This run uses the ASAP7 PDK with modified .lib files. The gates' delay, capacitance and power values were changed, so the results differ from those of the original ASAP7. The other PDK files (.lef, .gds, wire RC) are unchanged.

===== src/rtl/nfc_pkg.sv =====
// Shared types and constants for the NAND host-side command sequencer.
package nfc_pkg;

  typedef enum logic [1:0] {
    OP_READ  = 2'b00,
    OP_PROG  = 2'b01,
    OP_ERASE = 2'b10,
    OP_RESET = 2'b11
  } op_e;

  localparam logic [2:0] CMD_READ  = 3'b001;
  localparam logic [2:0] CMD_PROG  = 3'b010;
  localparam logic [2:0] CMD_ERASE = 3'b011;
  localparam logic [2:0] CMD_RST   = 3'b100;

  typedef enum logic [2:0] {
    IDLE,
    FILL,
    START,
    WAIT,
    DRAIN,
    RESP
  } state_e;

  // Bit positions inside rsp_status = {timeout, RErr, EErr, Perr}
  localparam int unsigned ST_PERR = 0;
  localparam int unsigned ST_EERR = 1;
  localparam int unsigned ST_RERR = 2;
  localparam int unsigned ST_TMO  = 3;

  function automatic logic [2:0] cmd_of(input op_e op);
    case (op)
      OP_READ:  return CMD_READ;
      OP_PROG:  return CMD_PROG;
      OP_ERASE: return CMD_ERASE;
      default:  return CMD_RST;
    endcase
  endfunction

endpackage


===== src/rtl/nfc_host_seq_if.sv =====
// Host-facing request / write-stream / read-stream / response bundle.
interface nfc_host_seq_if;
  logic        req_valid;
  logic        req_ready;
  logic [1:0]  req_op;
  logic [15:0] req_addr;
  logic [7:0]  wr_data;
  logic        wr_valid;
  logic        wr_ready;
  logic [7:0]  rd_data;
  logic        rd_valid;
  logic        rd_ready;
  logic        rsp_valid;
  logic [3:0]  rsp_status;

  modport master (
    output req_valid, req_op, req_addr, wr_data, wr_valid, rd_ready,
    input  req_ready, wr_ready, rd_data, rd_valid, rsp_valid, rsp_status
  );

  modport slave (
    input  req_valid, req_op, req_addr, wr_data, wr_valid, rd_ready,
    output req_ready, wr_ready, rd_data, rd_valid, rsp_valid, rsp_status
  );
endinterface


===== src/rtl/nfc_wdog.sv =====
// Completion watchdog: cleared on command start, counts while enabled.
// TIMEOUT_CYC must be at least 2.
module nfc_wdog #(
  parameter int unsigned TIMEOUT_CYC = 1000000
) (
  input  logic clk,
  input  logic reset,
  input  logic clr,
  input  logic en,
  output logic expire
);
  localparam int unsigned   W       = (TIMEOUT_CYC > 2) ? $clog2(TIMEOUT_CYC) : 1;
  localparam logic [W-1:0]  CNT_MAX = W'(TIMEOUT_CYC - 1);
  localparam logic [W-1:0]  CNT_PRE = W'(TIMEOUT_CYC - 2);

  logic [W-1:0] cnt;

  // Saturating cycle counter; holds at TIMEOUT_CYC-1 rather than wrapping
  always_ff @(posedge clk) begin
    if (reset || clr)
      cnt <= '0;
    else if (en && cnt != CNT_MAX)
      cnt <= cnt + W'(1);
  end

  // Flags the enabled cycle whose increment makes the count reach TIMEOUT_CYC-1,
  // so the response lands exactly TIMEOUT_CYC cycles after the start pulse
  assign expire = en && (cnt == CNT_PRE);
endmodule


===== src/rtl/nfc_host_seq.sv =====
// Host-side command sequencer in front of the NAND flash controller:
// fills the page buffer for program, starts the controller, waits for done
// (with watchdog), drains the buffer for read, and returns a status word.
module nfc_host_seq
  import nfc_pkg::*;
#(
  parameter int unsigned PAGE_BYTES  = 2048,
  parameter int unsigned TIMEOUT_CYC = 1000000
) (
  input  logic         clk,
  input  logic         reset,
  nfc_host_seq_if.slave host,
  output logic         BF_Sel,
  output logic [10:0]  BF_ad,
  output logic [7:0]   BF_din,
  output logic         BF_we,
  input  logic [7:0]   BF_dou,
  output logic [15:0]  RWA,
  output logic [2:0]   nfc_cmd,
  output logic         nfc_strt,
  input  logic         nfc_done,
  input  logic         Perr,
  input  logic         EErr,
  input  logic         RErr
);
  localparam logic [10:0] LAST = 11'(PAGE_BYTES - 1);

  state_e      state, state_nx;
  op_e         op_q;
  logic [15:0] addr_q;
  logic [10:0] cnt;
  logic        pend;
  logic        rd_valid_q;
  logic [7:0]  rd_data_q;
  logic [3:0]  status_q;
  logic [3:0]  done_status;
  logic        expire;

  nfc_wdog #(.TIMEOUT_CYC(TIMEOUT_CYC)) u_wdog (
    .clk    (clk),
    .reset  (reset),
    .clr    (state == START),
    .en     (state == WAIT),
    .expire (expire)
  );

  // Controller error flags placed into the status word layout
  always_comb begin
    done_status          = '0;
    done_status[ST_PERR] = Perr;
    done_status[ST_EERR] = EErr;
    done_status[ST_RERR] = RErr;
  end

  // State register
  always_ff @(posedge clk) begin
    if (reset) state <= IDLE;
    else       state <= state_nx;
  end

  // Next state and outputs; everything but req_ready is forced low during reset
  always_comb begin
    state_nx        = state;
    host.wr_ready   = 1'b0;
    host.rsp_valid  = 1'b0;
    host.rsp_status = '0;
    BF_Sel          = 1'b0;
    BF_ad           = '0;
    BF_din          = '0;
    BF_we           = 1'b0;
    RWA             = '0;
    nfc_cmd         = '0;
    nfc_strt        = 1'b0;
    host.req_ready  = (state == IDLE);
    if (!reset) begin
      case (state)
        IDLE: if (host.req_valid)
                state_nx = (op_e'(host.req_op) == OP_PROG) ? FILL : START;
        FILL: begin
          BF_Sel        = 1'b1;
          host.wr_ready = 1'b1;
          BF_ad         = cnt;
          if (host.wr_valid) begin
            BF_we  = 1'b1;
            BF_din = host.wr_data;
            if (cnt == LAST) state_nx = START;
          end
        end
        START: begin
          nfc_strt = 1'b1;
          nfc_cmd  = cmd_of(op_q);
          RWA      = addr_q;
          state_nx = WAIT;
        end
        WAIT: begin
          nfc_cmd = cmd_of(op_q);
          RWA     = addr_q;
          if (nfc_done)    state_nx = (op_q == OP_READ) ? DRAIN : RESP;
          else if (expire) state_nx = RESP;
        end
        DRAIN: begin
          nfc_cmd = cmd_of(op_q);
          RWA     = addr_q;
          BF_Sel  = 1'b1;
          // While a byte is on offer, pre-address the next one so its data
          // arrives the cycle after the host takes the current byte
          BF_ad   = rd_valid_q ? cnt + 11'd1 : cnt;
          if (rd_valid_q && host.rd_ready && cnt == LAST) state_nx = RESP;
        end
        RESP: begin
          nfc_cmd         = cmd_of(op_q);
          RWA             = addr_q;
          host.rsp_valid  = 1'b1;
          host.rsp_status = status_q;
          state_nx        = IDLE;
        end
        default: state_nx = IDLE;
      endcase
    end
  end

  // Request latch, byte counter, status capture and read-stream registers
  always_ff @(posedge clk) begin
    if (reset) begin
      op_q       <= OP_READ;
      addr_q     <= '0;
      cnt        <= '0;
      pend       <= 1'b0;
      rd_valid_q <= 1'b0;
      rd_data_q  <= '0;
      status_q   <= '0;
    end else begin
      case (state)
        IDLE: if (host.req_valid) begin
          op_q     <= op_e'(host.req_op);
          addr_q   <= host.req_addr;
          cnt      <= '0;
          status_q <= '0;
        end
        FILL: if (host.wr_valid && cnt != LAST) cnt <= cnt + 11'd1;
        WAIT: begin
          if (nfc_done) begin
            status_q   <= done_status;
            cnt        <= '0;
            pend       <= 1'b0;
            rd_valid_q <= 1'b0;
          end else if (expire) begin
            status_q         <= '0;
            status_q[ST_TMO] <= 1'b1;
          end
        end
        DRAIN: begin
          if (pend) begin
            rd_data_q  <= BF_dou;
            rd_valid_q <= 1'b1;
            pend       <= 1'b0;
          end else if (!rd_valid_q) begin
            pend <= 1'b1;
          end else if (host.rd_ready) begin
            rd_valid_q <= 1'b0;
            if (cnt != LAST) begin
              cnt  <= cnt + 11'd1;
              pend <= 1'b1;
            end
          end
        end
        default: ;
      endcase
    end
  end

  assign host.rd_valid = rd_valid_q & ~reset;
  assign host.rd_data  = reset ? '0 : rd_data_q;
endmodule


===== src/flat_wrapper.sv =====
// flat-port wrapper written by rule: the top's interface ports become plain ports
module nfc_host_seq_flat import nfc_pkg::*;
#(
  parameter int unsigned PAGE_BYTES  = 2048,
  parameter int unsigned TIMEOUT_CYC = 1000000
)
  (clk, reset, BF_Sel, BF_ad, BF_din, BF_we, BF_dou, RWA, nfc_cmd, nfc_strt, nfc_done, Perr, EErr, RErr, host_req_valid, host_req_op, host_req_addr, host_wr_data, host_wr_valid, host_rd_ready, host_req_ready, host_wr_ready, host_rd_data, host_rd_valid, host_rsp_valid, host_rsp_status);
  nfc_host_seq_if host_i ();
  input  logic clk;
  input  logic reset;
  output logic BF_Sel;
  output logic [10:0] BF_ad;
  output logic [7:0] BF_din;
  output logic BF_we;
  input  logic [7:0] BF_dou;
  output logic [15:0] RWA;
  output logic [2:0] nfc_cmd;
  output logic nfc_strt;
  input  logic nfc_done;
  input  logic Perr;
  input  logic EErr;
  input  logic RErr;
  input wire logic [$bits(host_i.req_valid)-1:0] host_req_valid;
  input wire logic [$bits(host_i.req_op)-1:0] host_req_op;
  input wire logic [$bits(host_i.req_addr)-1:0] host_req_addr;
  input wire logic [$bits(host_i.wr_data)-1:0] host_wr_data;
  input wire logic [$bits(host_i.wr_valid)-1:0] host_wr_valid;
  input wire logic [$bits(host_i.rd_ready)-1:0] host_rd_ready;
  output wire logic [$bits(host_i.req_ready)-1:0] host_req_ready;
  output wire logic [$bits(host_i.wr_ready)-1:0] host_wr_ready;
  output wire logic [$bits(host_i.rd_data)-1:0] host_rd_data;
  output wire logic [$bits(host_i.rd_valid)-1:0] host_rd_valid;
  output wire logic [$bits(host_i.rsp_valid)-1:0] host_rsp_valid;
  output wire logic [$bits(host_i.rsp_status)-1:0] host_rsp_status;
  assign host_i.req_valid = host_req_valid;
  assign host_i.req_op = host_req_op;
  assign host_i.req_addr = host_req_addr;
  assign host_i.wr_data = host_wr_data;
  assign host_i.wr_valid = host_wr_valid;
  assign host_i.rd_ready = host_rd_ready;
  assign host_req_ready = host_i.req_ready;
  assign host_wr_ready = host_i.wr_ready;
  assign host_rd_data = host_i.rd_data;
  assign host_rd_valid = host_i.rd_valid;
  assign host_rsp_valid = host_i.rsp_valid;
  assign host_rsp_status = host_i.rsp_status;
  nfc_host_seq #(.PAGE_BYTES(PAGE_BYTES), .TIMEOUT_CYC(TIMEOUT_CYC)) u_core (.clk(clk), .reset(reset), .host(host_i), .BF_Sel(BF_Sel), .BF_ad(BF_ad), .BF_din(BF_din), .BF_we(BF_we), .BF_dou(BF_dou), .RWA(RWA), .nfc_cmd(nfc_cmd), .nfc_strt(nfc_strt), .nfc_done(nfc_done), .Perr(Perr), .EErr(EErr), .RErr(RErr));
endmodule

===== config.mk =====
export PLATFORM = asap7
export DESIGN_NAME = nfc_host_seq_flat
export DESIGN_NICKNAME = d
export VERILOG_FILES = /design/src/rtl/nfc_pkg.sv /design/src/rtl/nfc_host_seq_if.sv /design/src/rtl/nfc_wdog.sv /design/src/rtl/nfc_host_seq.sv /design/src/flat_wrapper.sv
export SDC_FILE = /design/constraint.sdc
export NUM_CORES = 1
export LEC_CHECK = 0
export BUFFER_PORTS_ARGS = -buffer_cell BUFx2_ASAP7_75t_R
export CORE_MARGIN = 1.2
export CORE_UTILIZATION = 35
export CORNER = WC
export DETAILED_ROUTE_END_ITERATION = 8
export PLACE_DENSITY = 0.57
export SLEW_MARGIN = 20
export SYNTH_ARGS = -nofsm -noshare
export SYNTH_HDL_FRONTEND = slang
export SYNTH_SLANG_ARGS = --single-unit
export WC_NLDM_LIB_FILES = /design/modified/asap7sc7p5t_AO_RVT_SS_nldm_211120.lib /design/modified/asap7sc7p5t_INVBUF_RVT_SS_nldm_220122.lib /design/modified/asap7sc7p5t_OA_RVT_SS_nldm_211120.lib /design/modified/asap7sc7p5t_SIMPLE_RVT_SS_nldm_211120.lib /design/modified/asap7sc7p5t_SEQ_RVT_SS_nldm_220123.lib

===== constraint.sdc =====
# times in ps, capacitances in fF
create_clock -name clk -period 560 [get_ports clk]
set_input_delay 28 -clock clk [delete_from_list [all_inputs] [get_ports clk]]
set_output_delay 28 -clock clk [all_outputs]
set_load 0.5 [all_outputs]

===== asap7_excerpts/config.mk =====
# Excerpt of asap7/config.mk
# A value set with ?= is a default, which the design's own settings replace.
export DONT_USE_CELLS          = *x1p*_ASAP7* *xp*_ASAP7*
export DONT_USE_CELLS          += SDF* ICG*
export IO_PLACER_H             ?= M4
export IO_PLACER_V             ?= M5
export MIN_ROUTING_LAYER       ?= M2
export MIN_CLK_ROUTING_LAYER   ?= M4
export MAX_ROUTING_LAYER       ?= M7

===== asap7_excerpts/tech.lef =====
# Excerpt of asap7/lef/asap7_tech_1x_201209.lef
LAYER M1
  TYPE ROUTING ;
  DIRECTION VERTICAL ;
  PITCH 0.036 ;
  WIDTH 0.018 ;
END M1
LAYER M2
  TYPE ROUTING ;
  DIRECTION HORIZONTAL ;
  WIDTH 0.018 ;
  PITCH 0.045 0.036 ;
END M2
LAYER M3
  TYPE ROUTING ;
  DIRECTION VERTICAL ;
  PITCH 0.036 ;
  WIDTH 0.018 ;
END M3
LAYER M4
  TYPE ROUTING ;
  DIRECTION HORIZONTAL ;
  PITCH 0.048 ;
  WIDTH 0.024 ;
END M4
LAYER M5
  TYPE ROUTING ;
  DIRECTION VERTICAL ;
  PITCH 0.048 ;
  WIDTH 0.024 ;
END M5
LAYER M6
  TYPE ROUTING ;
  DIRECTION HORIZONTAL ;
  PITCH 0.064 ;
  WIDTH 0.032 ;
END M6
LAYER M7
  TYPE ROUTING ;
  DIRECTION VERTICAL ;
  PITCH 0.064 ;
  WIDTH 0.032 ;
  TYPE ROUTING ;
  DIRECTION VERTICAL ;
END M7
# Excerpt of asap7/lef/asap7sc7p5t_28_R_1x_220121a.lef
SITE asap7sc7p5t
  CLASS CORE ;
  SIZE 0.054 BY 0.270 ;
END asap7sc7p5t

===== asap7_excerpts/setRC.tcl =====
# Excerpt of asap7/setRC.tcl
# Resistance in kohm and capacitance in fF, per um of wire. Final timing uses extracted values instead.
set_layer_rc -layer M2 -resistance 4.62311E-02 -capacitance 1.84542E-01
set_layer_rc -layer M3 -resistance 3.63251E-02 -capacitance 1.53955E-01
set_layer_rc -layer M4 -resistance 2.03083E-02 -capacitance 1.89434E-01
set_layer_rc -layer M5 -resistance 1.93005E-02 -capacitance 1.71593E-01
set_layer_rc -layer M6 -resistance 1.18619E-02 -capacitance 1.76146E-01
set_layer_rc -layer M7 -resistance 1.25311E-02 -capacitance 1.47030E-01
set_wire_rc -signal -resistance 3.23151E-02 -capacitance 1.73323E-01
set_wire_rc -clock -resistance 5.13971E-02 -capacitance 1.44549E-01

===== asap7_excerpts/modified/cells.lib =====
/* modified .lib (not the original values) */
/* An excerpt, not the whole library; the values are the modified ones that the flow read. Cells:
   for some kinds of gate, the type with the most instances after synthesis (run 1). It also covers
   part of the worst setup path after layout (run 1). Delay tables are given for some arcs of that
   path, cut to the rows and columns near its slews and loads. The other tables are samples, cut to
   their first index points. Units and nominal conditions, the same in each file, are given once.
   Everything else is left out. */
/* /design/modified/asap7sc7p5t_AO_RVT_SS_nldm_211120.lib (modified) */
library (asap7sc7p5t_AO_RVT_SS_nldm_211120) {
  delay_model : table_lookup;
  capacitive_load_unit (1,ff);
  leakage_power_unit : "1pW";
  time_unit : "1ps";
  voltage_unit : "1V";
  nom_voltage : 0.63;
  lu_table_template (delay_template_7x7_x1) {
    variable_1 : input_net_transition;
    variable_2 : total_output_net_capacitance;
  }
  cell (AO21x1_ASAP7_75t_R) {
    area : 0.08748;
    leakage_power () {
      value : 638.228;
    }
    pin (Y) {
      direction : output;
      function : "(A1 * A2) + (B)";
      timing () {
        related_pin : "A1";
        timing_sense : positive_unate;
        timing_type : combinational;
        cell_rise (delay_template_7x7_x1) {
          index_1 ("5, 10");
          index_2 ("0.72, 1.44, 2.88");
          values ( \
            "22.0774, 26.7753, 35.4307", \
            "23.2071, 27.9078, 36.562" \
          );
        }
      }
    }
    pin (A1) {
      direction : input;
      capacitance : 0.751179;
    }
    pin (A2) {
      direction : input;
      capacitance : 0.771248;
    }
    pin (B) {
      direction : input;
      capacitance : 0.772546;
    }
  }
}
/* /design/modified/asap7sc7p5t_INVBUF_RVT_SS_nldm_220122.lib (modified) */
library (asap7sc7p5t_INVBUF_RVT_SS_nldm_211120) {
  lu_table_template (delay_template_7x7_x1) {
    variable_1 : input_net_transition;
    variable_2 : total_output_net_capacitance;
  }
  cell (BUFx2_ASAP7_75t_R) {
    area : 0.0729;
    leakage_power () {
      value : 660.065;
    }
    pin (Y) {
      direction : output;
      function : "A";
    }
    pin (A) {
      direction : input;
      capacitance : 0.582475;
    }
  }
  cell (BUFx3_ASAP7_75t_R) {
    area : 0.08748;
    pin (Y) {
      direction : output;
      function : "A";
      timing () {
        related_pin : "A";
        timing_sense : positive_unate;
        timing_type : combinational;
        cell_rise (delay_template_7x7_x1) {
          index_1 ("5, 10, 20");
          index_2 ("1.44, 2.88");
          values ( \
            "21.6123, 25.3873", \
            "23.3848, 27.1437", \
            "27.1431, 30.8771" \
          );
        }
      }
    }
    pin (A) {
      direction : input;
      capacitance : 0.675863;
    }
  }
  cell (INVx1_ASAP7_75t_R) {
    area : 0.04374;
    leakage_power () {
      value : 240.434;
    }
    pin (Y) {
      direction : output;
      function : "!A";
      timing () {
        related_pin : "A";
        timing_sense : negative_unate;
        timing_type : combinational;
        cell_rise (delay_template_7x7_x1) {
          index_1 ("5, 10");
          index_2 ("0.72, 1.44, 2.88");
          values ( \
            "8.2469, 12.1373, 19.8193", \
            "9.71556, 13.6328, 21.3236" \
          );
        }
      }
    }
    pin (A) {
      direction : input;
      capacitance : 0.584554;
    }
  }
}
/* /design/modified/asap7sc7p5t_OA_RVT_SS_nldm_211120.lib (modified) */
library (asap7sc7p5t_OA_RVT_SS_nldm_211120) {
  lu_table_template (delay_template_7x7_x1) {
    variable_1 : input_net_transition;
    variable_2 : total_output_net_capacitance;
  }
  power_lut_template (power_template_7x7_x1) {
    variable_1 : input_transition_time;
    variable_2 : total_output_net_capacitance;
  }
  cell (OA211x2_ASAP7_75t_R) {
    area : 0.11664;
    leakage_power () {
      value : 852.994;
    }
    pin (Y) {
      direction : output;
      function : "(A1 * B * C) + (A2 * B * C)";
      internal_power () {
        related_pin : "C";
        when : "(!A1 * A2 * B)";
        rise_power (power_template_7x7_x1) {
          index_1 ("5, 10");
          index_2 ("1.44, 2.88");
          values ( \
            "0.184581, 0.189418", \
            "0.183713, 0.188564" \
          );
        }
      }
    }
    pin (A1) {
      direction : input;
      capacitance : 0.647101;
    }
    pin (A2) {
      direction : input;
      capacitance : 0.688406;
    }
    pin (B) {
      direction : input;
      capacitance : 0.521867;
    }
    pin (C) {
      direction : input;
      capacitance : 0.536473;
    }
  }
  cell (OA21x2_ASAP7_75t_R) {
    area : 0.10206;
    pin (Y) {
      direction : output;
      function : "(A1 * B) + (A2 * B)";
      timing () {
        related_pin : "A2";
        timing_sense : positive_unate;
        timing_type : combinational;
        cell_rise (delay_template_7x7_x1) {
          index_1 ("10, 20");
          index_2 ("1.44, 2.88");
          values ( \
            "21.7965, 25.8598", \
            "24.0971, 28.1191" \
          );
        }
      }
    }
    pin (A1) {
      direction : input;
      capacitance : 0.733597;
    }
    pin (A2) {
      direction : input;
      capacitance : 0.776381;
    }
    pin (B) {
      direction : input;
      capacitance : 0.760199;
    }
  }
}
/* /design/modified/asap7sc7p5t_SIMPLE_RVT_SS_nldm_211120.lib (modified) */
library (asap7sc7p5t_SIMPLE_RVT_SS_nldm_211120) {
  lu_table_template (delay_template_7x7_x1) {
    variable_1 : input_net_transition;
    variable_2 : total_output_net_capacitance;
  }
  power_lut_template (power_template_7x7_x1) {
    variable_1 : input_transition_time;
    variable_2 : total_output_net_capacitance;
  }
  cell (AND3x1_ASAP7_75t_R) {
    area : 0.08748;
    leakage_power () {
      value : 512.652;
    }
    pin (Y) {
      direction : output;
      function : "(A * B * C)";
      timing () {
        related_pin : "B";
        timing_sense : positive_unate;
        timing_type : combinational;
        cell_rise (delay_template_7x7_x1) {
          index_1 ("40, 80");
          index_2 ("0.72, 1.44, 2.88");
          values ( \
            "32.8218, 37.3792, 45.3653", \
            "38.7841, 43.5339, 51.7044" \
          );
        }
      }
    }
    pin (A) {
      direction : input;
      capacitance : 0.740702;
    }
    pin (B) {
      direction : input;
      capacitance : 0.69003;
    }
    pin (C) {
      direction : input;
      capacitance : 0.688963;
    }
  }
  cell (NAND2x1_ASAP7_75t_R) {
    area : 0.08748;
    leakage_power () {
      value : 642.537;
    }
    pin (Y) {
      direction : output;
      function : "(!A) + (!B)";
      timing () {
        related_pin : "B";
        timing_sense : negative_unate;
        timing_type : combinational;
        cell_rise (delay_template_7x7_x1) {
          index_1 ("10, 20, 40");
          index_2 ("1.44, 2.88");
          values ( \
            "23.8308, 35.7373", \
            "28.1228, 40.1523", \
            "37.0285, 49.4203" \
          );
        }
      }
    }
    pin (A) {
      direction : input;
      capacitance : 1.09138;
    }
    pin (B) {
      direction : input;
      capacitance : 1.09084;
    }
  }
  cell (NOR2x1_ASAP7_75t_R) {
    area : 0.08748;
    leakage_power () {
      value : 500.436;
    }
    pin (Y) {
      direction : output;
      function : "(!A * !B)";
      timing () {
        related_pin : "A";
        timing_sense : negative_unate;
        timing_type : combinational;
        cell_rise (delay_template_7x7_x1) {
          index_1 ("5, 10");
          index_2 ("0.72, 1.44");
          values ( \
            "16.1759, 21.57", \
            "18.0691, 23.5032" \
          );
        }
      }
      internal_power () {
        related_pin : "B";
        rise_power (power_template_7x7_x1) {
          index_1 ("5, 10");
          index_2 ("0.72, 1.44, 2.88");
          values ( \
            "0.200551, 0.203469, 0.205072", \
            "0.195173, 0.198675, 0.201603" \
          );
        }
      }
    }
    pin (A) {
      direction : input;
      capacitance : 1.00602;
    }
    pin (B) {
      direction : input;
      capacitance : 1.02255;
    }
  }
  cell (OR3x1_ASAP7_75t_R) {
    area : 0.08748;
    leakage_power () {
      value : 913.322;
    }
    pin (Y) {
      direction : output;
      function : "(A) + (B) + (C)";
      timing () {
        related_pin : "C";
        timing_sense : positive_unate;
        timing_type : combinational;
        cell_fall (delay_template_7x7_x1) {
          index_1 ("5, 10, 20, 40");
          index_2 ("0.72, 1.44");
          values ( \
            "36.2322, 40.8726", \
            "37.1979, 41.8427", \
            "38.8834, 43.5211", \
            "41.9677, 46.5998" \
          );
        }
      }
    }
    pin (A) {
      direction : input;
      capacitance : 0.730408;
    }
    pin (B) {
      direction : input;
      capacitance : 0.679501;
    }
    pin (C) {
      direction : input;
      capacitance : 0.680194;
    }
  }
  cell (OR4x2_ASAP7_75t_R) {
    area : 0.11664;
    pin (Y) {
      direction : output;
      function : "(A) + (B) + (C) + (D)";
      timing () {
        related_pin : "C";
        timing_sense : positive_unate;
        timing_type : combinational;
        cell_fall (delay_template_7x7_x1) {
          index_1 ("20, 40, 80");
          index_2 ("2.88, 5.76");
          values ( \
            "67.0262, 76.6389", \
            "69.8775, 79.4992", \
            "75.6356, 85.1928" \
          );
        }
      }
    }
    pin (A) {
      direction : input;
      capacitance : 0.734699;
    }
    pin (B) {
      direction : input;
      capacitance : 0.675331;
    }
    pin (C) {
      direction : input;
      capacitance : 0.672177;
    }
    pin (D) {
      direction : input;
      capacitance : 0.695969;
    }
  }
  cell (XOR2x2_ASAP7_75t_R) {
    area : 0.16038;
    leakage_power () {
      value : 2336.99;
    }
    pin (Y) {
      direction : output;
      function : "(A * !B) + (!A * B)";
      timing () {
        related_pin : "A";
        timing_sense : positive_unate;
        timing_type : combinational;
        when : "!B";
        cell_rise (delay_template_7x7_x1) {
          index_1 ("5, 10, 20");
          index_2 ("1.44, 2.88, 5.76");
          values ( \
            "29.1569, 34.5461, 43.8317", \
            "30.4426, 35.8203, 45.0993", \
            "32.6573, 38.0348, 47.2989" \
          );
        }
      }
    }
    pin (A) {
      direction : input;
      capacitance : 1.02518;
    }
    pin (B) {
      direction : input;
      capacitance : 1.0904;
    }
  }
}
/* /design/modified/asap7sc7p5t_SEQ_RVT_SS_nldm_220123.lib (modified) */
library (asap7sc7p5t_SEQ_RVT_SS_nldm_220123) {
  lu_table_template (delay_template_7x7) {
    variable_1 : input_net_transition;
    variable_2 : total_output_net_capacitance;
  }
  power_lut_template (passive_power_template_7x1) {
    variable_1 : input_transition_time;
  }
  cell (DFFHQNx1_ASAP7_75t_R) {
    area : 0.2916;
    leakage_power () {
      value : 1637.08;
    }
    pin (QN) {
      direction : output;
      function : "IQN";
      timing () {
        related_pin : "CLK";
        timing_sense : non_unate;
        timing_type : rising_edge;
        cell_fall (delay_template_7x7) {
          index_1 ("20, 40, 80, 160");
          index_2 ("0.72, 1.44");
          values ( \
            "94.4562, 105.002", \
            "103.132, 113.673", \
            "116.644, 127.174", \
            "135.538, 146.075" \
          );
        }
      }
    }
    pin (CLK) {
      direction : input;
      capacitance : 0.491302;
      internal_power () {
        when : "(!D * !QN)";
        fall_power (passive_power_template_7x1) {
          index_1 ("5, 10, 20");
          values ( \
            "0.636336, 0.633371, 0.627594" \
          );
        }
      }
    }
    pin (D) {
      direction : input;
      capacitance : 0.577199;
    }
    ff (IQN,IQNN) {
      clocked_on : "CLK";
      next_state : "!D";
    }
  }
}

Results with the modified .lib:
=== Yosys cells after proc, flatten, opt, wreduce, memory -nomap -nowiden ===
Index checks and enable logic that the tools add are counted.

* Bits in registers: 66
* Output and inout bits: 57
* Bits of input ports: 43

* Mux-type cells: 56
* $add $sub $neg: 2
* Bitwise gates (word level): 2
* Equality and inequality tests: 23
* Reductions and logical operators: 19

{| class="wikitable"
|+ Operators with widths
! operator !! count
|-
| 2-to-1 mux 11 bit || 9
|-
| one-hot mux 11 bit (4 select lines) || 1
|-
| 2-to-1 mux 16 bit || 2
|-
| 2-to-1 mux 8 bit || 4
|-
| 2-to-1 mux 3 bit || 8
|-
| one-hot mux 11 bit (2 select lines) || 1
|-
| adder 20 x 1 -> 20 bit (second input constant) || 1
|-
| equality test 20 bit (second input constant) || 1
|-
| 2-to-1 mux 1 bit || 20
|-
| 2-to-1 mux 4 bit || 5
|-
| != test 20 bit (second input constant) || 1
|-
| one-hot mux 3 bit (5 select lines) || 1
|-
| adder 11 x 1 -> 11 bit (second input constant) || 1
|-
| equality test 11 bit (second input constant) || 1
|-
| != test 11 bit (second input constant) || 1
|-
| != test 2 x 1 -> 1 bit (second input constant) || 5
|-
| != test 2 bit (second input constant) || 5
|-
| one-hot mux 3 bit (3 select lines) || 1
|-
| one-hot mux 4 bit (2 select lines) || 1
|-
| AND reduction 8 bit || 1
|-
| equality test 3 x 2 -> 1 bit (second input constant) || 2
|-
| equality test 3 bit (second input constant) || 2
|-
| AND reduction 2 bit || 3
|-
| logical AND 1 bit || 5
|-
| 17 further kinds || 20
|}

=== Longest topological paths before layout ===
Gate-level depths: netlist (run 1).

* Depth after elaboration: 6
* Mapped depth: 9
* Depth with buffers taken out: 6

=== By module ===
Synthesis (run 1) repeated with hierarchy kept, for this count alone.

* Cell total of the unflattened synthesis: 499
* Area total of the unflattened synthesis: 60.594 sq um

{| class="wikitable"
|+ By module, submodules not included
! module !! cells an instance !! instances !! area each (sq um)
|-
| nfc_host_seq || 353 || 1 || 43.201
|-
| nfc_wdog || 146 || 1 || 17.394
|}

=== Least setup slack after synthesis (run 1) ===
Ideal clock, no wire load.

* Path type: register to register
* From: reg u_core.cnt[1]
* To: reg u_core.state[0]
* Data required time: 524.4 ps
* Library setup time: 35.6 ps
* Slack: 67.2 ps
* Cell stages (with the launch flop): 7
* Period minus slack after synthesis: 492.8 ps
* Path buffers: 0
* Data arrival time: 457.2 ps
* Cells stage by stage: DFFHQNx1 OR4x2 OR5x1 AO221x2 AO21x1 NAND2x1 OA211x2

* Word-level cells in the longest chain between the ends: 4
* Elaborated cells on any way between the ends: 5
* Those cells by class: eq/ne (3); reduce/logical (2)

{| class="wikitable"
|+ RTL lines
! what !! RTL line !! RTL
|-
| from (decl) || nfc_host_seq.sv:31 || <nowiki>logic [10:0] cnt;</nowiki>
|-
| from (signal assigned) || nfc_host_seq.sv:140 || <nowiki>FILL: if (host.wr_valid && cnt != LAST) cnt <= cnt + 11'd1;</nowiki>
|-
| from (signal assigned) || nfc_host_seq.sv:162 || <nowiki>cnt <= cnt + 11'd1;</nowiki>
|-
| equality test 11 bit (*) || nfc_host_seq.sv:86, nfc_host_seq.sv:108 ||
|-
| logical AND 1 bit || nfc_host_seq.sv:108 || <nowiki>if (rd_valid_q && host.rd_ready && cnt == LAST) state_nx = RESP;</nowiki>
|-
| != test 2 x 1 -> 1 bit (no source line) || -- ||
|-
| AND reduction 5 bit (no source line) (*) || -- ||
|-
| to (signal assigned) || nfc_host_seq.sv:58 || <nowiki>else state <= state_nx;</nowiki>
|-
| to (decl) || nfc_host_seq.sv:28 || <nowiki>state_e state, state_nx;</nowiki>
|}

Mark *: on every way between the ends. The rest lies on a longest branch, timed or not.
A chain may end at the register's enable or synchronous reset.

=== Final worst setup path (run 1) ===
* From: reg u_core.cnt[3]
* To: out BF_ad[9]

* Word-level cells in the longest chain between the ends: 4

{| class="wikitable"
|+ RTL lines
! what !! RTL line !! RTL
|-
| adder 11 x 1 -> 11 bit || nfc_host_seq.sv:107 || <nowiki>BF_ad = rd_valid_q ? cnt + 11'd1 : cnt;</nowiki>
|-
| 2-to-1 mux 11 bit || nfc_host_seq.sv:107 ||
|-
| one-hot mux 11 bit (2 select lines) || nfc_host_seq.sv:76 || <nowiki>case (state)</nowiki>
|-
| 2-to-1 mux 11 bit || nfc_host_seq.sv:75 || <nowiki>if (!reset) begin</nowiki>
|-
| to (decl) || flat_wrapper.sv:12 || <nowiki>output logic [10:0] BF_ad;</nowiki>
|}

No other way between the ends.

=== Cells and area after synthesis (run 1), for the excerpt's cell types ===
{| class="wikitable"
|+ Cells by type
! cell type !! count !! total area (sq um)
|-
| DFFHQNx1 || 66 || 19.246
|-
| NOR2x1 || 52 || 4.549
|-
| AND3x1 || 44 || 3.849
|-
| NAND2x1 || 41 || 3.587
|-
| INVx1 || 38 || 1.662
|-
| OA211x2 || 34 || 3.966
|-
| OR3x1 || 24 || 2.100
|-
| AO21x1 || 21 || 1.837
|-
| BUFx2 || 21 || 1.531
|-
| OA21x2 || 15 || 1.531
|-
| XOR2x2 || 6 || 0.962
|-
| BUFx3 || 4 || 0.350
|-
| OR4x2 || 2 || 0.233
|-
| types not in the excerpt (23) || 97 || 11.402
|-
| all cells || 465 || 56.804
|}

=== Cell delays on the worst setup path of the routed design (run 1) ===
With extracted wires. A load is pins plus wire; the timer also models wire resistance, so a delay can differ from the table's value at that load.

* Path type: register to output
* Launch clock arrival: 96.4 ps

{| class="wikitable"
|+ Arcs
! cell type !! arc !! transitions !! wire delay to the input (ps) !! input transition (ps) !! fanout !! load capacitance (fF) !! arc delay (ps)
|-
| DFFHQNx1 || CLK -> QN || rise -> fall || 0.0 || 40.6 || 2 || 1.38 || 112.9
|-
| OR4x2 || D -> Y || fall -> fall || 0.1 || 49.5 || 2 || 1.57 || 66.0
|-
| OR4x2 || C -> Y || fall -> fall || 0.2 || 23.7 || 3 || 2.93 || 67.7
|-
| BUFx6f || A -> Y || fall -> fall || 0.3 || 31.2 || 5 || 4.05 || 33.8
|-
| OR3x1 || C -> Y || fall -> fall || 0.4 || 15.0 || 1 || 1.18 || 41.0
|-
| NAND2x1 || B -> Y || fall -> rise || 0.1 || 19.8 || 2 || 1.49 || 28.4
|-
| AND3x1 || B -> Y || rise -> rise || 0.1 || 43.0 || 1 || 0.81 || 33.8
|-
| OA21x2 || A2 -> Y || rise -> rise || 0.0 || 17.4 || 1 || 1.01 || 22.3
|-
| BUFx3 || A -> Y || rise -> rise || 0.1 || 13.3 || 1 || 0.68 || 22.7
|}

* Data arrival time: 526.2 ps
* Data required time: 532.0 ps
* Slack: 5.8 ps

Results with the modified .lib:
==> impl_metrics.ini, run 1 <==
[outcome]
status = complete, no violations

[die]
initial_core_util_pct = 36.0
die_h_um = 15.1
pin_count = 100
core_area_um2 = 158
fp.dieW_um = 15.1
design.die.area_um2 = 229
rows = 46

[power]
power-per-cell-area_mw_per_mm2 = 6310
pwr-share-seq_pct = 40.8
pwr-share-comb_pct = 36.6
switching_power_uw = 147
ir_worst_vdd_v = 0.00222
fin_total_pwr_uw = 475
p_leak_nw = 433
clkPwrFrac_pct = 22.6
p_int_uw = 327
swShare_pct = 31.0

[placement]
place.gp.congestion = 0.570
post-place-cells = 654
io_buffer_count = 99
dp_hpwl_um = 938

[route]
route.m4.wl_um = 122
vias = 5000
ant_nets = 0
drc = 0
drtIter0Drc = 183
routed_via_density = 6.61
firstDrtPassIters = 4
wl_m3_um = 623
m2Wirelength_um = 503
totalWireLength_um = 1320
wl_per_cell_um = 1.74

[global_routing]
grt_usage_pct = 7.02
grt_remaining_overflow = 0
grt_max_degree = 24
grt_pass1_vias = 4785
grt_first_pass_wirelength_um = 2120

[timing]
setup_violations = 0
max_slew_margin_pct = 29.5
period_needed_ps = 554
post-route-period-util_pct = 99.0
fin_skew_ps = 7.68
finalHoldViolCount = 0
drv_slew = 0
rsz0062_at_grt = true
fmax_mhz = 1800
worst_slew_pin_slew_ps = 226

[synth]
ys_seq_elements = 66
yosysWarnings = 1
synth_cells = 465
synth_area_um2 = 56.8
synth_ff_type = DFFHQNx1
ys_types = 36
ys_seq_area_share_pct = 33.9
synthesis.nets = 508
async_reset_ff_share_pct = 0
synth.avg_cell_area_um2 = 0.122

[setup_path]
critPathKind = reg2out
crit_arrival_ps = 526
cp-end-kind = output port
crit_fanout = 5
worstPathRequired_ps = 532
start_kind = flop

[cts]
root_buffer = BUFx4
cts_buffers = 9
clock-sinks = 66
cts.clk_slew.worst_paths_ps = 42
cts_tree = done
cts-htree-levels = 3
cts_buffer_depth = 2
clock_latency_ps = 96

[final_layout]
area_growth_pct = 32.5
fill_cells = 822
antenna_cells = 0
instances_no_fill = 756
nets = 702
drive_gt1_share_pct = 48.9

[hold_path]
hold_class = in2reg

[flow_run]
max-cap-violations = 0
## worst max-delay path, cell delays in order, from the launching register on
cell and delay [ps]:
DFFHQNx1 113, OR4x2 66, OR4x2 68, BUFx6f 34, OR3x1 41, NAND2x1 28, AND3x1 34, OA21x2 22
BUFx3 23
## logic make-up after synthesis
logic type      after synthesis  synth area share, %
simple gates                214                 34.2
flops                        66                 33.9
buf+inv                      68                 7.78
compound gates              108                 21.6
xor+xnor                      9                 2.54
## registers in the layout (all words and copies together) (netlist names)
register	cells
u_core.state	3
u_core.rd_valid_q	1
u_core.addr_q	16
u_core.op_q	2
u_core.status_q	4
u_core.cnt	11
u_core.u_wdog.cnt	20
u_core.pend	1
u_core.rd_data_q	8
## cell usage in the layout, fill, tap and decap left out, types with 2 or more instances in the layout
cell type / netlist / layout
OR2x2: 7 / 7
AO21x1: 21 / 21
AO221x2: 5 / 5
XNOR2x2: 3 / 3
AND3x1: 44 / 44
AND4x1: 4 / 4
OA21x2: 15 / 15
DFFHQNx1: 66 / 66
BUFx6f: 2 / 2
AO22x1: 3 / 3
XOR2x2: 6 / 6
BUFx2: 21 / 202
BUFx3: 4 / 7
NAND2x2: 1 / 2
CKINVDCx5p33: 0 / 2
AO32x1: 3 / 3
INVx1: 38 / 38
OR4x2: 2 / 2
BUFx4: 0 / 10
NAND2x1: 41 / 40
OA211x2: 34 / 34
BUFx12f: 2 / 4
AOI22x1: 2 / 2
OR5x1: 3 / 3
NOR3x1: 2 / 2
AOI21x1: 6 / 6
OR3x1: 24 / 24
NOR2x1: 52 / 52
OAI21x1: 14 / 14
OR4x1: 15 / 15
AO221x1: 2 / 2
AND2x2: 17 / 17
## worst paths after layout
| kind | depth (start not counted) | end | slack, ps | from |
|---|---|---|---|---|
| setup / recovery | 8 | BF_ad[9] | 6 | u_core.cnt[3] |
| hold / removal | 4 | u_core.addr_q[7] | 7 | host_req_addr[7] |
| setup reg to reg | 7 | u_core.state[0] | 51 | u_core.cnt[3] |
| hold reg to reg | 2 | u_core.u_wdog.cnt[12] | 119 | u_core.u_wdog.cnt[12] |
## synthesized netlist by cell type (3+ instances only)
cell type  number  share of area, %
OA211x2        34               7.0
AO21x1         21               3.2
OR2x2           7               1.1
XOR2x2          6               1.7
AND2x2         17               2.6
OA21x2         15               2.7
OR5x1           3              0.62
BUFx3           4              0.62
DFFHQNx1       66                34
AND3x1         44               6.8
OR4x1          15               2.7
OAI21x1        14               2.9
AO22x1          3              0.69
OR3x1          24               3.7
AOI21x1         6               1.2
AND4x1          4              0.72
NOR2x1         52               8.0
INVx1          38               2.9
BUFx2          21               2.7
XNOR2x2         3              0.85
AO221x2         5               1.4
AO32x1          3              0.62
NAND2x1        41               6.3
## metal layers
| layer | vias to the layer above | track usage [%] |
|---|---|---|
| M6 | 2 | 0 |
| M2 | 2672 | 14.7 |
| M7 | - | 0 |
| M4 | 65 | 2.71 |
| M3 | 247 | 13.6 |
| M5 | 2 | 3.29 |
| M1 | 2012 | - |
## area by class of cell
| type | instances | area, µm² | area share [%] |
|---|---|---|---|
| clock inverters | 3 | 0.729 | 0.968 |
| multi-input cells | 331 | 33.2 | 44.1 |
| flip-flops and latches | 66 | 19.2 | 25.6 |
| inverters | 39 | 1.72 | 2.29 |
| repair buffers | 212 | 15.7 | 20.9 |
| well taps | 92 | 2.68 | 3.56 |
| clock buffers | 13 | 1.97 | 2.61 |
## through the flow
stage,utilization [%],area [µm²],setup slack (ps),hold WS [ps],TNS (ps)
floorplan,-,56.8,67.2,37.3,0
global placement,41.9,66.0,69.4,63.8,0
detailed placement,41.9,66.0,62.4,64.7,0
CTS,47.1,74.3,-2.66,1.73,-4.13
global route,47.8,75.3,-13.6,0.940,-25.9
finish,47.8,75.3,5.79,7.47,0
## power groups by stage
stage	combinational, mW	sequential [mW]	clock (mW)
floorplan	0.142	0.201	0
global placement	0.162	0.200	0
detailed placement	0.163	0.200	0
CTS	0.172	0.194	0.109
global route	0.182	0.194	0.113
finish	0.174	0.194	0.107
## what timing repair did
action,4_1_cts,5_1_grt
setup buffers,7,1
hold buffers,67,11
cloned,0,0
resized for setup,2,6
pin swaps,8,4
setup endpoints to repair,8,16
endpoints found under the hold margin,37,11
(Power assumes the default switching activity.)
==> run 2, diff against run 1 <==
- GPL_TIMING_DRIVEN: not set -> 0
- clock period: 560 -> 670 ps (I/O delays scaled with it)
Results with the modified .lib:
==> run 2 against run 1 <==
Worst setup slack better by 23 ps. Routed wire length up 3.0%. First-iteration DRC count down 37%. Worst hold slack better by 1.5 ps. Non-clock buffer count down 21. Via count down 1.9%. Clock skew down 0.33 ps. Die area unchanged. Global-route usage up 0.38 points. Critical path depth unchanged. Sequential share of layout area up 0.63 points. Largest power group unchanged.
==> impl_metrics.ini, run 2 (same netlist as run 1, synthesis figures left out) <==
[timing]
fin_skew_ps = 7.35
finalHoldViolCount = 0
setup_violations = 0
drv_slew = 0
setup_ws_ps = 28.4
hold_ws_ps = 8.93
rsz0062_at_grt = false
period_needed_ps = 642
post-route-period-util_pct = 95.8
max_slew_margin_pct = 41.4
fmax_mhz = 1560
worst_slew_pin_slew_ps = 188
tns_ps = 0

[setup_path]
critPathBufInv = 2
crit_fanout = 8
cpPeakStageDelay_ps = 110
crit_path_start = u_core.cnt[2]
r2r_slack_ps = 143
crit_family = simple AND/OR/NAND/NOR gates
start_kind = flop
path_cells = BUFx6f -> OR4x2 -> OR4x2 -> OR4x2 -> NAND2x1 -> AO21x1 -> AOI21x1 -> BUFx2
critPathKind = reg2out
critPathMostFrequentCell = OR4x2
r2r-start = u_core.state[2]
worstPathRequired_ps = 637
crit_arrival_ps = 608
cp_slowest_cell = DFFHQNx1
cp-end-kind = output port

[final_layout]
nets = 681
fill_cells = 859
drive_gt1_share_pct = 47.6
final_cell_mix = 185 x BUFx2, 66 x DFFHQNx1, 52 x NOR2x1
antenna_cells = 0
largest_reg_flops = 20
reg_top3 = u_core.u_wdog.cnt (20), u_core.addr_q (16), u_core.cnt (11)
area_growth_pct = 29.3
largest-register = u_core.u_wdog.cnt
layout_commonest_cell = BUFx2

[hold_path]
hold_start = nfc_done
hold_class = in2reg

[route]
vias = 4905
drc = 0
routed_via_density = 6.67
wl_per_cell_um = 1.85
drtIter0Drc = 115
firstDrtPassIters = 4
ant_nets = 0
totalWireLength_um = 1360

[cts]
cts_buffers = 9
clock_latency_ps = 96
cts_buffer_depth = 2
cts-htree-levels = 3
cts.clk_slew.worst_paths_ps = 36
clock-sinks = 66
cts_tree = done
root_buffer = BUFx4

[die]
pin_count = 100
rows = 46
core_area_um2 = 158
initial_core_util_pct = 36.0
design.die.area_um2 = 229
fp.dieW_um = 15.1
die_h_um = 15.1

[placement]
dp_hpwl_um = 996
place.gp.congestion = 0.544
io_buffer_count = 98
dp_slack_ps = 111

[global_routing]
grt_pass1_vias = 4720
grt_usage_pct = 7.41
grt_remaining_overflow = 0
grt_max_degree = 12
grt_first_pass_wirelength_um = 2190

[power]
p_leak_nw = 427
power-per-cell-area_mw_per_mm2 = 5340
ir_worst_vdd_v = 0.00176

[flow_run]
max-cap-violations = 0

[outcome]
status = complete, no violations
## run 2: cell types whose count changed in the layout (fill, tap and decap cells not counted), sizes merged
cell,before,now
BUF,225,206
CKINVDC,2,0
## run 2: metrics by stage
step	std cells	utilization [%]	power, mW	area (µm²)
after floorplan	465	-	0.287	56.8
after global placement	655	42.3	0.309	66.6
after detailed placement	655	42.3	0.310	66.6
after CTS	734	46.5	0.394	73.3
after global routing	735	46.6	0.405	73.5
final	735	46.6	0.393	73.5
## run 2: report_power, final
| group | internal (mW) | leakage [nW] | switching (mW) |
|---|---|---|---|
| clock | 0.0453 | 12.9 | 0.0368 |
| sequential | 0.154 | 88.9 | 0.00964 |
| combinational | 0.0734 | 326 | 0.0734 |
## run 2: worst paths after layout
| check | cells past startpoint | end |
|---|---|---|
| setup reg to reg | 7 | u_core.u_wdog.cnt[19] |
| hold / removal | 3 | u_core.status_q[0] |
| setup / recovery | 8 | BF_ad[10] |
| hold reg to reg | 2 | u_core.status_q[0] |
## run 2: repair_timing
item	4_1_cts	5_1_grt
setup buffers	0	1
hold endpoints to repair	31	0
gates cloned	0	0
setup endpoints to repair	10	3
gates resized for setup	1	2
hold buffers	63	0
## run 2: per-layer routing
metal	vias to the layer above	GRT usage (%)	wire, µm
M1	1970	-	-
M6	0	0	0
M3	262	14.2	639
M4	64	3.45	116
M2	2609	16.2	548
M7	-	0	0
M5	0	2.37	54
## run 2: final cells by class
cell class	count	area [µm²]	area share, %
clock buffer	15	1.94	2.64
clock inverter	1	0.102	0.139
multi-input combinational	331	33.3	45.3
buffer	29	2.70	3.67
inverter	39	1.72	2.34
timing repair buffer	162	11.8	16.1
tap	92	2.68	3.65
sequential	66	19.2	26.2
## run 2: tightest hold or removal path, stage by stage
cell,delay [ps]
BUFx2,35
AND2x2,32
AO32x1,34
==> run 3, diff against run 2 <==
- RECOVER_POWER: not set -> 50
Results with the modified .lib:
==> run 3 against run 2 <==
Maximum frequency is 0.47% lower. Total power is 0.25% lower. Largest cell class unchanged. Worst hold slack worse by 0.53 ps. Largest power group unchanged. Critical path depth stayed put. Critical endpoint unchanged. Critical path type unchanged. Global-route usage stayed put. Sequential power hardly changed.
==> impl_metrics.ini, run 3 (same netlist as run 1, synthesis figures left out) <==
[outcome]
status = complete, no violations

[die]
core_area_um2 = 158
design.die.area_um2 = 229
die_h_um = 15.1
pin_count = 100
initial_core_util_pct = 36.0
rows = 46
fp.dieW_um = 15.1

[flow_run]
max-cap-violations = 0

[timing]
worst_slew_pin_slew_ps = 190
finalHoldViolCount = 0
drv_slew = 0
setup_violations = 0
max_slew_margin_pct = 40.6
period_needed_ps = 645
post-route-period-util_pct = 96.2
fmax_mhz = 1550
fin_skew_ps = 7.22
rsz0062_at_grt = false
tns_ps = 0

[power]
fin_total_pwr_uw = 392
ir_worst_vdd_v = 0.00175
power-per-cell-area_mw_per_mm2 = 5340
p_leak_nw = 425

[final_layout]
drive_gt1_share_pct = 47.4
nets = 681
fill_cells = 863
antenna_cells = 0
area_growth_pct = 29.0
layout_commonest_cell = BUFx2
reg_top3 = u_core.u_wdog.cnt (20), u_core.addr_q (16), u_core.cnt (11)
largest-register = u_core.u_wdog.cnt
final_cell_mix = 190 x BUFx2, 66 x DFFHQNx1, 52 x NOR2x1
largest_reg_flops = 20

[setup_path]
r2r_slack_ps = 105
crit_fanout = 8
critPathKind = reg2out
worstPathRequired_ps = 637
cp-end-kind = output port
crit_arrival_ps = 611
r2r_end = u_core.rd_data_q[6]
r2r-start = u_core.state[0]
r2r_cells = 8
start_kind = flop

[hold_path]
hold_depth = 3
hold_class = in2reg
worstHoldEndpoint = u_core.status_q[0]
hold_start = nfc_done

[route]
drtIter0Drc = 104
vias = 4900
firstDrtPassIters = 4
ant_nets = 0
routed_via_density = 6.67
wl_per_cell_um = 1.85
drc = 0
totalWireLength_um = 1360

[placement]
dp_hpwl_um = 996
io_buffer_count = 98
place.gp.congestion = 0.544

[cts]
cts.clk_slew.worst_paths_ps = 36
root_buffer = BUFx4
cts_tree = done
cts_buffer_depth = 2
clock-sinks = 66
cts-htree-levels = 3
cts_buffers = 9
clock_latency_ps = 96

[global_routing]
grt_max_degree = 12
grt_pass1_vias = 4720
grt_remaining_overflow = 0
grt_usage_pct = 7.41
grt_first_pass_wirelength_um = 2190
run 3: worst max path at each step:
stage / cells past startpoint / start / slack [ps] / endpoint
finish: 8 / u_core.cnt[2] / 25 / BF_ad[10]
global route: 8 / u_core.cnt[2] / 3 / BF_ad[10]
CTS: 7 / u_core.cnt[1] / 18 / BF_ad[10]
detailed placement: 6 / u_core.state[1] / 111 / RWA[9]
global placement: 6 / u_core.state[1] / 110 / RWA[9]
floorplan: 6 / u_core.cnt[1] / 177 / u_core.state[0]
run 3: power by group:
group          internal, mW  switching (mW)
combinational        0.0727          0.0732
clock                0.0453          0.0367
sequential            0.154         0.00959
total                 0.272           0.119
run 3: timing repair:
item | 4_1_cts | 5_1_grt
gates resized for setup | 1 | 2
setup endpoints to repair | 10 | 3
hold buffers | 63 | 0
setup buffers | 0 | 1
endpoints found under the hold margin | 31 | 0
run 3: per-layer routing:
layer | global-route usage (%) | vias to the layer above | routed length [µm]
M4 | 3.45 | 64 | 117
M3 | 14.2 | 268 | 641
M7 | 0 | - | 0
M6 | 0 | 0 | 0
M1 | - | 1970 | -
M2 | 16.2 | 2598 | 546
M5 | 2.37 | 0 | 54
run 3: critical path, stage by stage, from the launching register on:
cell and delay, ps:
DFFHQNx1 100, BUFx2 52, OR4x2 83, OR4x2 82, OR4x2 78, NAND2x1 31
AO21x1 37, AOI21x1 17, BUFx2 35
run 3: per-stage QoR:
stage	cell area (µm²)	setup WS, ps	hold WS [ps]	cells	utilization (%)
6_report	73.3	25.4	8.40	735	46.5
5_1_grt	73.3	2.79	1.39	735	46.5
4_1_cts	73.3	17.5	3.08	734	46.5
3_5_place_dp	66.6	111	70.4	655	42.3
3_3_place_gp	66.6	110	69.5	655	42.3
2_1_floorplan	56.8	177	42.8	465	-
run 3: cell type report:
type | count | area [µm²] | share of cell area (%)
Buffer | 29 | 2.57 | 3.50
Timing Repair Buffer | 162 | 11.8 | 16.1
Clock buffer | 15 | 1.94 | 2.65
Sequential cell | 66 | 19.2 | 26.3
Multi-Input combinational cell | 331 | 33.2 | 45.3
Tap cell | 92 | 2.68 | 3.66
Inverter | 39 | 1.72 | 2.35
Clock inverter | 1 | 0.102 | 0.139
